==> config.mk <==
export PLATFORM = asap7
export DESIGN_NAME = multi_button_counter
export DESIGN_NICKNAME = d
export VERILOG_FILES = /design/src/rtl/multi_button_counter.sv
export SDC_FILE = /design/constraint.sdc
export NUM_CORES = 1
export LEC_CHECK = 0
export BUFFER_PORTS_ARGS = -buffer_cell BUFx4_ASAP7_75t_R
export CELL_PAD_IN_SITES_DETAIL_PLACEMENT = 1
export CELL_PAD_IN_SITES_GLOBAL_PLACEMENT = 2
export CORE_MARGIN = 1
export CORE_UTILIZATION = 45
export CORNER = WC
export CTS_BUF_LIST = BUFx16f_ASAP7_75t_R
export CTS_CLUSTER_SIZE = 28
export DETAILED_ROUTE_END_ITERATION = 8
export PLACE_DENSITY_LB_ADDON = 0.05
export SLEW_MARGIN = 0
export SYNTH_ARGS = -nofsm -noshare
export SYNTH_HDL_FRONTEND = slang
export SYNTH_SLANG_ARGS = --single-unit
export TNS_END_PERCENT = 5
==> constraint.sdc <==
# times in ps, capacitances in fF
create_clock -name clk -period 1368 [get_ports clk]
set_input_delay 273.6 -clock clk [delete_from_list [all_inputs] [get_ports clk]]
set_output_delay 273.6 -clock clk [all_outputs]
set_load 0.5 [all_outputs]
==> src/rtl/multi_button_counter.sv <==
// Multi-channel debounced push-button counter: each channel is synchronised, debounced
// by a four-state FSM and drives an up/down counter that either wraps or saturates.
module multi_button_counter #(
  parameter int N_CH       = 4,
  parameter int CNT_W      = 8,
  parameter int DEB_CYCLES = 240000,
  parameter int SATURATE   = 0
) (
  input  logic                  clk,
  input  logic                  rst_n,
  input  logic [N_CH-1:0]       b_in,
  input  logic [N_CH-1:0]       dir,
  input  logic [N_CH-1:0]       clr,
  output logic [N_CH-1:0]       pressed,
  output logic [N_CH-1:0]       press_pulse,
  output logic [N_CH*CNT_W-1:0] count,
  output logic [N_CH-1:0]       ovf
);
  localparam int DC_W = $clog2(DEB_CYCLES + 1);
  localparam logic [DC_W-1:0]  DC_LAST = DC_W'(DEB_CYCLES - 1);
  localparam logic [DC_W-1:0]  DC_ONE  = DC_W'(1);
  localparam logic [CNT_W-1:0] CNT_MAX = '1;
  localparam logic [CNT_W-1:0] CNT_ONE = CNT_W'(1);

  typedef enum logic [1:0] {
    RELEASED,
    PRESS_WAIT,
    PRESSED,
    RELEASE_WAIT
  } state_t;

  logic [N_CH-1:0] sync_meta;
  logic [N_CH-1:0] sync_s;

  always_ff @(posedge clk or negedge rst_n) begin
    if (!rst_n) begin
      sync_meta <= '0;
      sync_s    <= '0;
    end else begin
      sync_meta <= b_in;
      sync_s    <= sync_meta;
    end
  end

  genvar gi;
  generate
    for (gi = 0; gi < N_CH; gi = gi + 1) begin : g_ch
      state_t           state;
      logic [DC_W-1:0]  dc;
      logic             pressed_reg;
      logic             pulse_reg;
      logic             ovf_reg;
      logic [CNT_W-1:0] cnt_reg;
      logic [CNT_W-1:0] cnt_next;
      logic             accept;
      logic             at_limit;

      // Same condition the FSM uses to enter PRESSED, so the count moves on the strobe edge.
      assign accept = (state == PRESS_WAIT) && sync_s[gi] && (dc == DC_LAST);

      always_ff @(posedge clk or negedge rst_n) begin
        if (!rst_n) begin
          state       <= RELEASED;
          dc          <= '0;
          pressed_reg <= 1'b0;
          pulse_reg   <= 1'b0;
        end else begin
          pulse_reg <= 1'b0;
          case (state)
            RELEASED: begin
              if (sync_s[gi]) begin
                state <= PRESS_WAIT;
                dc    <= DC_ONE;
              end else begin
                dc <= '0;
              end
            end
            PRESS_WAIT: begin
              if (!sync_s[gi]) begin
                state <= RELEASED;
                dc    <= '0;
              end else if (dc == DC_LAST) begin
                state       <= PRESSED;
                pressed_reg <= 1'b1;
                pulse_reg   <= 1'b1;
                dc          <= '0;
              end else begin
                dc <= dc + DC_ONE;
              end
            end
            PRESSED: begin
              if (!sync_s[gi]) begin
                state <= RELEASE_WAIT;
                dc    <= DC_ONE;
              end
            end
            RELEASE_WAIT: begin
              if (sync_s[gi]) begin
                state <= PRESSED;
                dc    <= '0;
              end else if (dc == DC_LAST) begin
                state       <= RELEASED;
                pressed_reg <= 1'b0;
                dc          <= '0;
              end else begin
                dc <= dc + DC_ONE;
              end
            end
            default: begin
              state <= RELEASED;
              dc    <= '0;
            end
          endcase
        end
      end

      // Modular +/-1 gives the wrap case for free; saturation just holds the value.
      always_comb begin
        at_limit = dir[gi] ? (cnt_reg == '0) : (cnt_reg == CNT_MAX);
        cnt_next = dir[gi] ? (cnt_reg - CNT_ONE) : (cnt_reg + CNT_ONE);
        if (at_limit && (SATURATE != 0)) begin
          cnt_next = cnt_reg;
        end
      end

      always_ff @(posedge clk or negedge rst_n) begin
        if (!rst_n) begin
          cnt_reg <= '0;
          ovf_reg <= 1'b0;
        end else if (clr[gi]) begin
          cnt_reg <= '0;
          ovf_reg <= 1'b0;
        end else if (accept) begin
          cnt_reg <= cnt_next;
          if (at_limit) begin
            ovf_reg <= 1'b1;
          end
        end
      end

      assign pressed[gi]                 = pressed_reg;
      assign press_pulse[gi]             = pulse_reg;
      assign ovf[gi]                     = ovf_reg;
      assign count[gi*CNT_W +: CNT_W]    = cnt_reg;
    end
  endgenerate
endmodule
== Word level (Yosys, flattened, before mapping) ==
Cells that the tools add are included.

* Output and inout port bits: 44
* Register bits: 132
* Input port bits: 14
* Word-level logic and storage cells: 242

* Multiplexer cells: 112
* Equal/unequal tests: 52
* Add/subtract/negate cells: 12
* Reduce and logical (&&, ||, !) cells: 40

{| class="wikitable"
|+ Operator list
! cell !! number
|-
| 18-bit 2-to-1 mux || 16
|-
| 18-bit case mux with 4 select lines || 4
|-
| 8-bit 2-to-1 mux || 12
|-
| 18-bit by 1-bit adder with 18-bit output (second input constant) || 4
|-
| 18-bit equality test (second input constant) || 4
|-
| 1-bit 2-to-1 mux || 48
|-
| 2-bit 2-to-1 mux || 24
|-
| 2-bit inequality test (second input constant) || 20
|-
| 8-bit by 1-bit adder with 8-bit output (second input constant) || 4
|-
| 8-bit equality test (second input constant) || 4
|-
| 8-bit logical NOT || 4
|-
| 2-bit case mux with 4 select lines || 4
|-
| 8-bit by 1-bit subtractor with 8-bit output (second input constant) || 4
|-
| 2-bit nonzero test || 12
|-
| 5-bit AND reduction || 4
|-
| 2-bit equality test (second input constant) || 8
|-
| 4-bit AND reduction || 4
|-
| 3-bit by 2-bit inequality test with 1-bit output (second input constant) || 4
|-
| 3-bit inequality test (second input constant) || 4
|-
| 2-bit by 1-bit equality test with 1-bit output (second input constant) || 4
|-
| 1-bit logical AND || 8
|-
| 2-bit logical NOT || 4
|-
| 2-bit by 1-bit inequality test with 1-bit output (second input constant) || 4
|-
| 1-bit case mux with 2 select lines || 4
|-
| 2-bit AND reduction || 4
|}

== Longest topological paths before layout ==
Gate-level depths: netlist of the first run.

* Depth after elaboration: 5
* Depth in mapped cells: 8
* Mapped depth without buffers: 7

== Worst setup path after synthesis of the first run ==
OpenSTA, ideal clock, no wires.

* Path kind: input to register
* From: input port dir[3]
* To: register g_ch[3].cnt_reg[6]
* Stages: 6
* Buffers on the path: 0
* Data arrival time: 549.1 ps
* Setup slack: 785.0 ps
* Library setup time: 33.9 ps
* Required time: 1,334.1 ps
* Path through: FAx1 AND3x1 AOI22x1 OR5x1 XNOR2x2 AND2x2

* Cells in the longest elaborated chain, start to end: 3

{| class="wikitable"
|+ RTL lines
! what !! RTL line !! text
|-
| from (decl) || 12 || <nowiki>input logic [N_CH-1:0] dir,</nowiki>
|-
| 8-bit 2-to-1 mux || 120 || <nowiki>cnt_next = dir[gi] ? (cnt_reg - CNT_ONE) : (cnt_reg + CNT_ONE);</nowiki>
|-
| 8-bit 2-to-1 mux || 133 || <nowiki>end else if (accept) begin</nowiki>
|-
| 8-bit 2-to-1 mux || 130 || <nowiki>end else if (clr[gi]) begin</nowiki>
|-
| to (signal assigned) || 134 || <nowiki>cnt_reg <= cnt_next;</nowiki>
|-
| to (decl) || 53 || <nowiki>logic [CNT_W-1:0] cnt_reg;</nowiki>
|}

Every way passes these cells. The select of a mux whose other input is x is not followed.
A chain may end at the register's enable or synchronous reset.

== Worst setup path in the final report of the first run ==
* From: register g_ch[1].cnt_reg[0]
* To: output port count[8]

{| class="wikitable"
|+ RTL lines
! what !! RTL line !! text
|-
| from (decl) || 53 ||
|-
| from (signal assigned) || 134 ||
|-
| to (decl) || 16 || <nowiki>output logic [N_CH*CNT_W-1:0] count,</nowiki>
|}

No word-level cell between the ends.

==> flow_metrics.py, run 1 <==
metrics = {
    "status": {
        "outcome": "completed",
    },
    "detailed_routing": {
        "wire_per_inst_um": 2.00,
        "vias": 8011,
        "first_pass_iters": 4,
        "routed_wl_um": 2240,
        "drc": 0,
        "first_iter_violations": 122,
        "antenna_left": 0,
        "viasPerCell": 7.16,
    },
    "timing": {
        "setup-violations-final": 0,
        "holdWs_ps": 63.9,
        "slew_violations": 0,
        "rsz0062_at_grt": "false",
        "relSlewSlack": 0.257,
        "hold_viol": 0,
        "tightest_slew_ps": 238,
        "period_share": 0.445,
        "period_needed_ps": 608,
        "fin_skew_ps": 14.6,
        "max_freq_ghz": 1.64,
        "setup_tns_ps": 0,
    },
    "global_routing": {
        "grt.busiest_layer": "M2",
        "grt_max_degree": 75,
        "grt_first_pass_wirelength_um": 3700,
        "grt_pass1_vias": 7796,
        "use_m3": 0.177,
        "grtUsageTotal": 0.0842,
        "grt_overflow": 0,
        "globalRoutem2Util": 0.197,
        "use_m4": 0.0186,
    },
    "flow_run": {
        "cap_violations": 0,
    },
    "placed_design": {
        "dp.cells": 1087,
        "gp_congestion": 0.547,
        "portBuffers": 57,
        "hpwl_um": 1610,
        "dpl_cell_area_sq_um": 127,
    },
    "logic_synthesis": {
        "syn_area_sq_um": 117,
        "ys_seq_area_frac": 0.426,
        "syn-instance-count": 852,
        "ys_ff_latch": 132,
        "synthDistinctLibCells": 33,
        "yosysWarnings": 1,
        "syn_area_per_cell_sq_um": 0.138,
    },
    "worst_setup_path": {
        "r2r_slack_ps": 814,
        "critPathKind": "reg -> out",
        "worst-path-max-fanout": 7,
        "critPathCaptureType": "output port",
        "r2r-start": "g_ch[1].dc[4]$_DFFE_PN0P_",
        "r2r-end": "g_ch[1].cnt_reg[0]$_DFFE_PN0P_",
        "r2r_cells": 5,
        "critPathArrivalTime_ps": 335,
        "critical_path_required_ps": 1094,
        "start_kind": "flop",
    },
    "floorplan": {
        "rows": 59,
        "coreArea_sq_um": 256,
        "start_util": 0.458,
        "ios": 58,
        "dieHeight_um": 18.2,
        "die_area_sq_um": 330,
        "fp.dieW_um": 18.2,
    },
    "clock_network": {
        "clk_pin_slew_worst_paths_ps": 18,
        "post-cts-setup-buffers": 0,
        "clockRootBuffer": "BUFx16f",
        "clock_latency_ps": 86,
        "clock-sinks": 132,
        "postCtsHoldBufs": 0,
        "cts.path.max_buffers": 2,
        "htreeDepth": 4,
        "ctsResizeCount": 0,
        "cts_tree": "built",
        "cts_buffers": 17,
    },
    "layout": {
        "diodes": 0,
        "nets": 1006,
        "area_growth_pct": 14.2,
        "largest_reg_flops": 72,
        "stdcell_area_sq_um": 134,
        "drive_gt1_frac": 0.228,
        "final_cell_count_no_fill": 1119,
        "final_util": 0.523,
        "mostFrequentLayoutCells": "132 x DFFASRHQNx1, 132 x TIEHIx1, 117 x INVx1",
    },
    "hold_path": {
        "hold_depth": 1,
        "timing.hold.worst.class": "reg -> reg",
        "min_to": "sync_s[2]$_DFF_PN0_",
        "hold_start": "sync_meta[2]$_DFF_PN0_",
    },
    "pwr": {
        "p_leak_nw": 1500,
        "ir_worst_vdd_v": 0.00135,
        "p_per_area_mw_per_mm2": 1350,
    },
}
power breakdown:
| group | internal [mW] | leakage [nW] | switching [mW] |
|---|---|---|---|
| clock network | 0.0709 | 142 | 0.0447 |
| logic | 0.00350 | 1110 | 0.00791 |
| registers | 0.0521 | 248 | 0.00110 |
kinds of logic (layout without fill, tap and decap cells):
family,count (synthesis),count (layout),synth area share
AO/OA/AOI/OAI,162,162,0.167
XOR/XNOR,30,30,0.0410
adder cells (fa/ha/maj),4,4,0.00695
buffers and inverters,189,207,0.0906
flip-flops,132,132,0.426
other,1,132,0.000372
AND/OR/NAND/NOR,334,334,0.268
cells in the mapped netlist, drive strengths merged:
| cell | number | share of area |
|---|---|---|
| AND2 | 33 | 0.025 |
| AND3 | 60 | 0.045 |
| AND4 | 12 | 0.010 |
| AND5 | 10 | 0.0099 |
| AO21 | 25 | 0.019 |
| AO211 | 2 | 0.0040 |
| AO22 | 2 | 0.0022 |
| AO31 | 12 | 0.024 |
| AOI21 | 26 | 0.026 |
| AOI211 | 1 | 0.0015 |
| AOI22 | 1 | 0.0012 |
| BUF | 72 | 0.046 |
| DFFASRHQN | 132 | 0.43 |
| FA | 4 | 0.0070 |
| INV | 117 | 0.044 |
| NAND2 | 37 | 0.028 |
| NAND3 | 2 | 0.0027 |
| NOR2 | 20 | 0.015 |
| NOR3 | 5 | 0.0068 |
| OA21 | 24 | 0.021 |
| OA211 | 23 | 0.023 |
| OAI21 | 44 | 0.044 |
| OAI22 | 2 | 0.0025 |
| OR2 | 14 | 0.010 |
| OR3 | 74 | 0.055 |
| OR4 | 46 | 0.040 |
| OR5 | 21 | 0.021 |
| TIEHI | 1 | 0.00037 |
| XNOR2 | 18 | 0.025 |
| XOR2 | 12 | 0.016 |
worst max path at each step:
| stage | startpoint | end | slack, ps | cells past startpoint |
|---|---|---|---|---|
| CTS | g_ch[1].cnt_reg[0]$_DFFE_PN0P_ | count[8] | 758 | 2 |
| floorplan | dir[3] | g_ch[3].cnt_reg[6]$_DFFE_PN0P_ | 785 | 6 |
| global placement | dir[3] | g_ch[3].cnt_reg[6]$_DFFE_PN0P_ | 717 | 7 |
| finish | g_ch[1].cnt_reg[0]$_DFFE_PN0P_ | count[8] | 760 | 2 |
| global route | g_ch[1].cnt_reg[0]$_DFFE_PN0P_ | count[8] | 749 | 2 |
| detailed placement | dir[3] | g_ch[3].cnt_reg[6]$_DFFE_PN0P_ | 711 | 7 |
final cells by class:
cell class                 instances  area, sq um
fill                            1728          122
multi-input combinational        530         56.7
sequential                       132         50.0
timing repair buffer              58         5.95
tie                              132         5.77
clock buffer                      17         5.45
inverter                         117         5.22
tap                              118         3.44
clock inverter                    15         1.53
routing by layer:
metal	up-vias	wire length (um)
M5	0	46
M3	253	1160
M1	3064	-
M4	57	96
M7	-	0
M2	4637	929
M6	0	0
critical path, stage by stage (launching register included):
cell	delay, ps
DFFASRHQNx1	124
INVx1	69
BUFx4	58
metrics by stage:
stage | setup slack [ps] | total power, mW
3_3_place_gp | 717 | 0.0667
4_1_cts | 758 | 0.183
5_1_grt | 749 | 0.187
6_report | 760 | 0.182
2_1_floorplan | 785 | 0.0638
3_5_place_dp | 711 | 0.0669
Power figures use the tool's default switching activity.
==> run 2: changes to the inputs <==
--- a/config.mk
+++ b/config.mk
@@ -9,7 +9,7 @@
 export CELL_PAD_IN_SITES_DETAIL_PLACEMENT = 1
 export CELL_PAD_IN_SITES_GLOBAL_PLACEMENT = 2
 export CORE_MARGIN = 1
-export CORE_UTILIZATION = 45
+export CORE_UTILIZATION = 42
 export CORNER = WC
 export CTS_BUF_LIST = BUFx16f_ASAP7_75t_R
 export CTS_CLUSTER_SIZE = 28
==> constraint.sdc (replaced) <==
# times in ps, capacitances in fF
create_clock -name clk -period 561 [get_ports clk]
set_input_delay 112.2 -clock clk [delete_from_list [all_inputs] [get_ports clk]]
set_output_delay 112.2 -clock clk [all_outputs]
set_load 0.5 [all_outputs]
==> run 2 against run 1 <==
Setup slack lost 710 ps. Register-to-register slack worse by 770 ps. Critical path depth is 3 higher. First-iteration DRC count rose by 56%. Via count increased by 2.4%. Flip-flop and latch count is the same. Core utilization decreased by 2.8 points. Clock skew decreased by 7.1 ps. Largest power group unchanged.
==> flow_metrics.py, run 2 (synthesis gave the netlist of run 1 again) <==
metrics = {
    "flow_run": {
        "cap_violations": 0,
    },
    "global_routing": {
        "grtUsageTotal": 0.0843,
        "grt_pass1_vias": 8072,
        "grt_max_degree": 56,
        "grt_first_pass_wirelength_um": 3890,
        "grt_overflow": 0,
    },
    "clock_network": {
        "cts_tree": "built",
        "clk_pin_slew_worst_paths_ps": 18,
        "post-cts-setup-buffers": 0,
        "ctsResizeCount": 0,
        "clock_latency_ps": 83,
        "clock-sinks": 132,
        "cts.path.max_buffers": 2,
        "postCtsHoldBufs": 0,
        "htreeDepth": 4,
        "clockRootBuffer": "BUFx16f",
        "cts_buffers": 17,
    },
    "detailed_routing": {
        "routed_wl_um": 2340,
        "vias": 8207,
        "first_pass_iters": 4,
        "drc": 0,
        "first_iter_violations": 190,
        "viasPerCell": 7.16,
        "antenna_left": 0,
        "wire_per_inst_um": 2.04,
    },
    "floorplan": {
        "rows": 61,
        "ios": 58,
        "fp.dieW_um": 18.7,
        "die_area_sq_um": 351,
        "start_util": 0.427,
        "coreArea_sq_um": 275,
        "dieHeight_um": 18.7,
    },
    "layout": {
        "drive_gt1_frac": 0.247,
        "area_growth_pct": 15.8,
        "fillers": 1821,
        "diodes": 0,
        "largest_reg_flops": 72,
        "nets": 1030,
        "mostFrequentLayoutCells": "132 x DFFASRHQNx1, 132 x TIEHIx1, 116 x INVx1",
    },
    "worst_setup_path": {
        "critPathKind": "reg -> reg",
        "critical_path_required_ps": 629,
        "critPathCaptureType": "flop",
        "critPathArrivalTime_ps": 582,
        "worst-path-max-fanout": 17,
        "start_kind": "flop",
    },
    "timing": {
        "fin_skew_ps": 7.56,
        "tightest_slew_ps": 193,
        "holdWs_ps": 42.2,
        "rsz0062_at_grt": "false",
        "setup_tns_ps": 0,
        "hold_viol": 0,
        "relSlewSlack": 0.397,
        "period_needed_ps": 515,
        "max_freq_ghz": 1.94,
        "slew_violations": 0,
        "setup-violations-final": 0,
        "period_share": 0.917,
    },
    "status": {
        "outcome": "completed",
    },
    "placed_design": {
        "portBuffers": 57,
        "hpwl_um": 1730,
        "gp_congestion": 0.548,
    },
    "pwr": {
        "p_per_area_mw_per_mm2": 3260,
        "ir_worst_vdd_v": 0.00265,
        "p_leak_nw": 1540,
    },
    "hold_path": {
        "timing.hold.worst.class": "in -> reg",
    },
}
==> run 2: power by group <==
group	leakage (nW)	internal [mW]	switching, mW
sequential	248	0.127	0.00211
combinational	1150	0.00924	0.0202
clock	141	0.172	0.111
total	1540	0.309	0.133
==> run 2: final cells by class <==
cell class              count  area, sq um  area share
multi-input cells         530         56.7       0.417
inverters                 117         5.22      0.0384
tie cells                 132         5.77      0.0424
well taps                 122         3.56      0.0262
clock inverters            15         1.52      0.0111
repair buffers             82         7.73      0.0568
clock buffers              17         5.45      0.0401
flip-flops and latches    132         50.0       0.368
==> run 2: metrics by stage <==
| stage | area [sq um] | power, mW | util | setup slack [ps] | cells |
|---|---|---|---|---|---|
| 2_1_floorplan | 123 | 0.154 | - | 61.7 | 983 |
| 3_3_place_gp | 129 | 0.162 | 0.470 | 61.8 | 1115 |
| 3_5_place_dp | 129 | 0.162 | 0.470 | 52.9 | 1115 |
| 4_1_cts | 136 | 0.447 | 0.495 | 45.0 | 1147 |
| 5_1_grt | 136 | 0.458 | 0.495 | 24.9 | 1147 |
| 6_report | 136 | 0.443 | 0.495 | 46.5 | 1147 |
==> run 2: metal layers <==
metal  global-route usage  vias up  routed length (um)
M1                      -     3113                   -
M2                  0.194     4720                 932
M3                  0.176      321                1220
M4                 0.0214       53                 137
M5                 0.0200        0                  50
M6                      0        0                   0
M7                      0        -                   0
==> run 2: worst paths after layout <==
kind | startpoint | end | slack (ps) | depth (start not counted)
max in group asynchronous | rst_n | g_ch[2].pressed_reg$_DFFE_PN0P_ | 345 | 2
setup reg to reg | g_ch[3].dc[3]$_DFFE_PN0P_ | g_ch[3].dc[15]$_DFFE_PN0P_ | 46 | 5
setup / recovery | g_ch[3].dc[3]$_DFFE_PN0P_ | g_ch[3].dc[15]$_DFFE_PN0P_ | 46 | 5
hold / removal | b_in[2] | sync_meta[2]$_DFF_PN0_ | 42 | 1
min in group asynchronous | rst_n | g_ch[0].pressed_reg$_DFFE_PN0P_ | 52 | 1
hold reg to reg | sync_meta[1]$_DFF_PN0_ | sync_s[1]$_DFF_PN0_ | 63 | 1
==> run 2: worst max-delay path, stage by stage, from the launching register on <==
cell	delay, ps
DFFASRHQNx1	113
OR4x1	75
OR5x1	87
OR3x1	48
AO21x1	82
OA211x2	91
==> run 3: changes to the inputs <==
--- a/config.mk
+++ b/config.mk
@@ -8,8 +8,9 @@
 export BUFFER_PORTS_ARGS = -buffer_cell BUFx4_ASAP7_75t_R
 export CELL_PAD_IN_SITES_DETAIL_PLACEMENT = 1
 export CELL_PAD_IN_SITES_GLOBAL_PLACEMENT = 2
+export CORE_ASPECT_RATIO = 1.2
 export CORE_MARGIN = 1
-export CORE_UTILIZATION = 42
+export CORE_UTILIZATION = 38
 export CORNER = WC
 export CTS_BUF_LIST = BUFx16f_ASAP7_75t_R
 export CTS_CLUSTER_SIZE = 28
==> constraint.sdc (replaced) <==
# times in ps, capacitances in fF
create_clock -name clk -period 430 [get_ports clk]
set_input_delay 86 -clock clk [delete_from_list [all_inputs] [get_ports clk]]
set_output_delay 86 -clock clk [all_outputs]
set_load 0.5 [all_outputs]
==> run 3 against run 2 <==
The run now ends with negative setup slack unresolved. Fmax is 13% higher. Clock-buffer cell count did not move. Clock skew increased by 0.93 ps. Clock power is 28% higher. Core utilization is 1.1 points lower. Final cell count rose by 14%. Sequential share of layout area fell by 3.0 points. Sequential power is 30% higher.
==> flow_metrics.py, run 3 (synthesis gave the netlist of run 1 again) <==
metrics = {
    "status": {
        "outcome": "complete, but fails checks",
        "violations": "negative setup slack",
    },
    "worst_setup_path": {
        "cpMostUsedCell": "OR3x1",
        "crit_path_cell_trace": "OR4x1 > OR3x1 > OR5x1 > BUFx6f > OR3x1 > OA211x2",
        "worst-path-max-fanout": 7,
        "setup.worst_path.start": "g_ch[2].dc[3]$_DFFE_PN0P_",
        "slowest_stage": "DFFASRHQNx1",
        "crit_family": "simple AND/OR/NAND/NOR gates",
        "critical_path_required_ps": 500,
        "critPathKind": "reg -> reg",
        "cpPeakStageDelay_ps": 91,
        "start_kind": "flop",
        "r2r-start": "g_ch[2].dc[3]$_DFFE_PN0P_",
        "critPathCaptureType": "flop",
        "critPathArrivalTime_ps": 527,
        "crit_buf_inv": 1,
    },
    "timing": {
        "hold_viol": 0,
        "slew_violations": 0,
        "max_freq_ghz": 2.19,
        "relSlewSlack": 0.510,
        "fin_skew_ps": 8.50,
        "setup_slack_ps": -26.7,
        "period_share": 1.06,
        "period_needed_ps": 457,
        "rsz0062_at_grt": "true",
        "tightest_slew_ps": 157,
        "setup-violations-final": 49,
    },
    "floorplan": {
        "coreArea_sq_um": 306,
        "fp.dieW_um": 18.0,
        "die_area_sq_um": 384,
        "start_util": 0.383,
        "rows": 71,
        "ios": 58,
        "dieHeight_um": 21.3,
    },
    "layout": {
        "area_growth_pct": 26.3,
        "ff_latch_area_sq_um": 50.0,
        "fillers": 2096,
        "nets": 1171,
        "final_cell_count_no_fill": 1308,
        "largest_reg_flops": 72,
        "multiInputGateArea_sq_um": 57.3,
        "mostFrequentLayoutCells": "136 x BUFx2, 132 x DFFASRHQNx1, 132 x TIEHIx1",
        "final_common_cell": "BUFx2",
        "diodes": 0,
        "drive_gt1_frac": 0.345,
    },
    "pwr": {
        "pwr-share-clk": 0.629,
        "p_sw_mw": 0.169,
        "p_leak_nw": 1810,
        "p_per_area_mw_per_mm2": 3870,
        "p_seq_frac": 0.293,
        "pwr-share-comb": 0.078,
        "ir_worst_vdd_v": 0.00342,
        "p_int_mw": 0.403,
        "swShare": 0.294,
    },
    "clock_network": {
        "clockRootBuffer": "BUFx16f",
        "clk_pin_slew_worst_paths_ps": 17,
        "clock-sinks": 132,
        "htreeDepth": 4,
        "cts.path.max_buffers": 2,
        "clock_latency_ps": 86,
        "cts_buffers": 17,
        "cts_tree": "built",
    },
    "placed_design": {
        "dp.cells": 1269,
        "hpwl_um": 1810,
        "portBuffers": 57,
        "gp_congestion": 0.528,
        "dp_slack_ps": -37.7,
    },
    "detailed_routing": {
        "vias": 8610,
        "drc": 0,
        "first_iter_violations": 106,
        "routed_wl_um": 2420,
        "wire_per_inst_um": 1.85,
        "viasPerCell": 6.58,
        "antenna_left": 0,
        "first_pass_iters": 3,
    },
    "hold_path": {
        "timing.hold.worst.class": "in -> reg",
        "hold_start": "b_in[2]",
    },
    "global_routing": {
        "grtUsageTotal": 0.0786,
        "grt_max_degree": 52,
        "grt_pass1_vias": 8513,
        "grt_overflow": 0,
        "grt_first_pass_wirelength_um": 4000,
    },
    "flow_run": {
        "cap_violations": 0,
    },
}
## run 3: changes by cell type in the layout (fill, tap and decap cells not counted), moves of 2 or more
cell,before,now
AND2x2,33,30
AND2x4,0,3
AO21x1,25,22
AO21x2,0,3
BUFx2,22,136
BUFx3,2,15
BUFx5,2,0
BUFx6f,0,15
INVx3,2,7
INVx4,3,1
INVx6,3,0
## run 3: area by class of cell
type,instances,share of cell area
clock buffers,17,0.0368
tie cells,132,0.0389
flip-flops and latches,132,0.337
inverters,117,0.0354
repair buffers,223,0.130
clock inverters,15,0.00757
multi-input cells,530,0.386
well taps,142,0.0279
## run 3: worst register-to-register path: cells and delay by family, from the launching register on
kind                   cells  stage delay (ps)
buffers and inverters      1               45
and+or+nand+nor            4              252
AOI/OAI and AO/OA          1               54
DFF                        1               91
## run 3: what timing repair did
item / in CTS / in global routing
endpoints found under the hold margin: 16 / 0
setup buffers: 4 / 2
hold buffers: 1 / 0
gates cloned: 0 / 0
pin swaps: 26 / 12
endpoints found under the setup margin: 85 / 84
resized for setup: 7 / 16
## run 3: power by group through the flow
stage	logic [mW]	clock network [mW]	registers, mW
after global routing	0.0481	0.376	0.168
final	0.0449	0.361	0.168
after global placement	0.0444	0	0.171
after floorplan	0.0286	0	0.172
after detailed placement	0.0445	0	0.171
after CTS	0.0449	0.366	0.168
## run 3: path summary, 6_finish.rpt
check | end | slack, ps | depth (start not counted)
max | g_ch[2].cnt_reg[1]$_DFFE_PN0P_ | -27 | 6
min | sync_meta[2]$_DFF_PN0_ | 14 | 1
max reg2reg | g_ch[2].cnt_reg[1]$_DFFE_PN0P_ | -27 | 6
min reg2reg | sync_s[1]$_DFF_PN0_ | 63 | 1
max in group asynchronous | sync_meta[2]$_DFF_PN0_ | 281 | 3
min in group asynchronous | g_ch[3].ovf_reg$_DFFE_PN0P_ | 24 | 2
## run 3: through the flow
step / util / total power [mW] / area (sq um) / hold WS (ps) / setup TNS [ps]
6_report: 0.484 / 0.574 / 148 / 14.2 / -632
5_1_grt: 0.484 / 0.592 / 148 / 10.4 / -1471
4_1_cts: 0.482 / 0.579 / 148 / 9.28 / -824
3_5_place_dp: 0.458 / 0.216 / 140 / 69.8 / -839
3_3_place_gp: 0.458 / 0.216 / 140 / 69.4 / -617
2_1_floorplan: - / 0.200 / 123 / 57.8 / -2685
## run 3: routing by layer
metal / GRT usage / wire length, um / part of all wire
M2: 0.174 / 991 / 0.41
M3: 0.171 / 1300 / 0.54
M4: 0.0191 / 88 / 0.036
M5: 0.0178 / 43 / 0.018
M6: 0 / 0 / 0
M7: 0 / 0 / 0
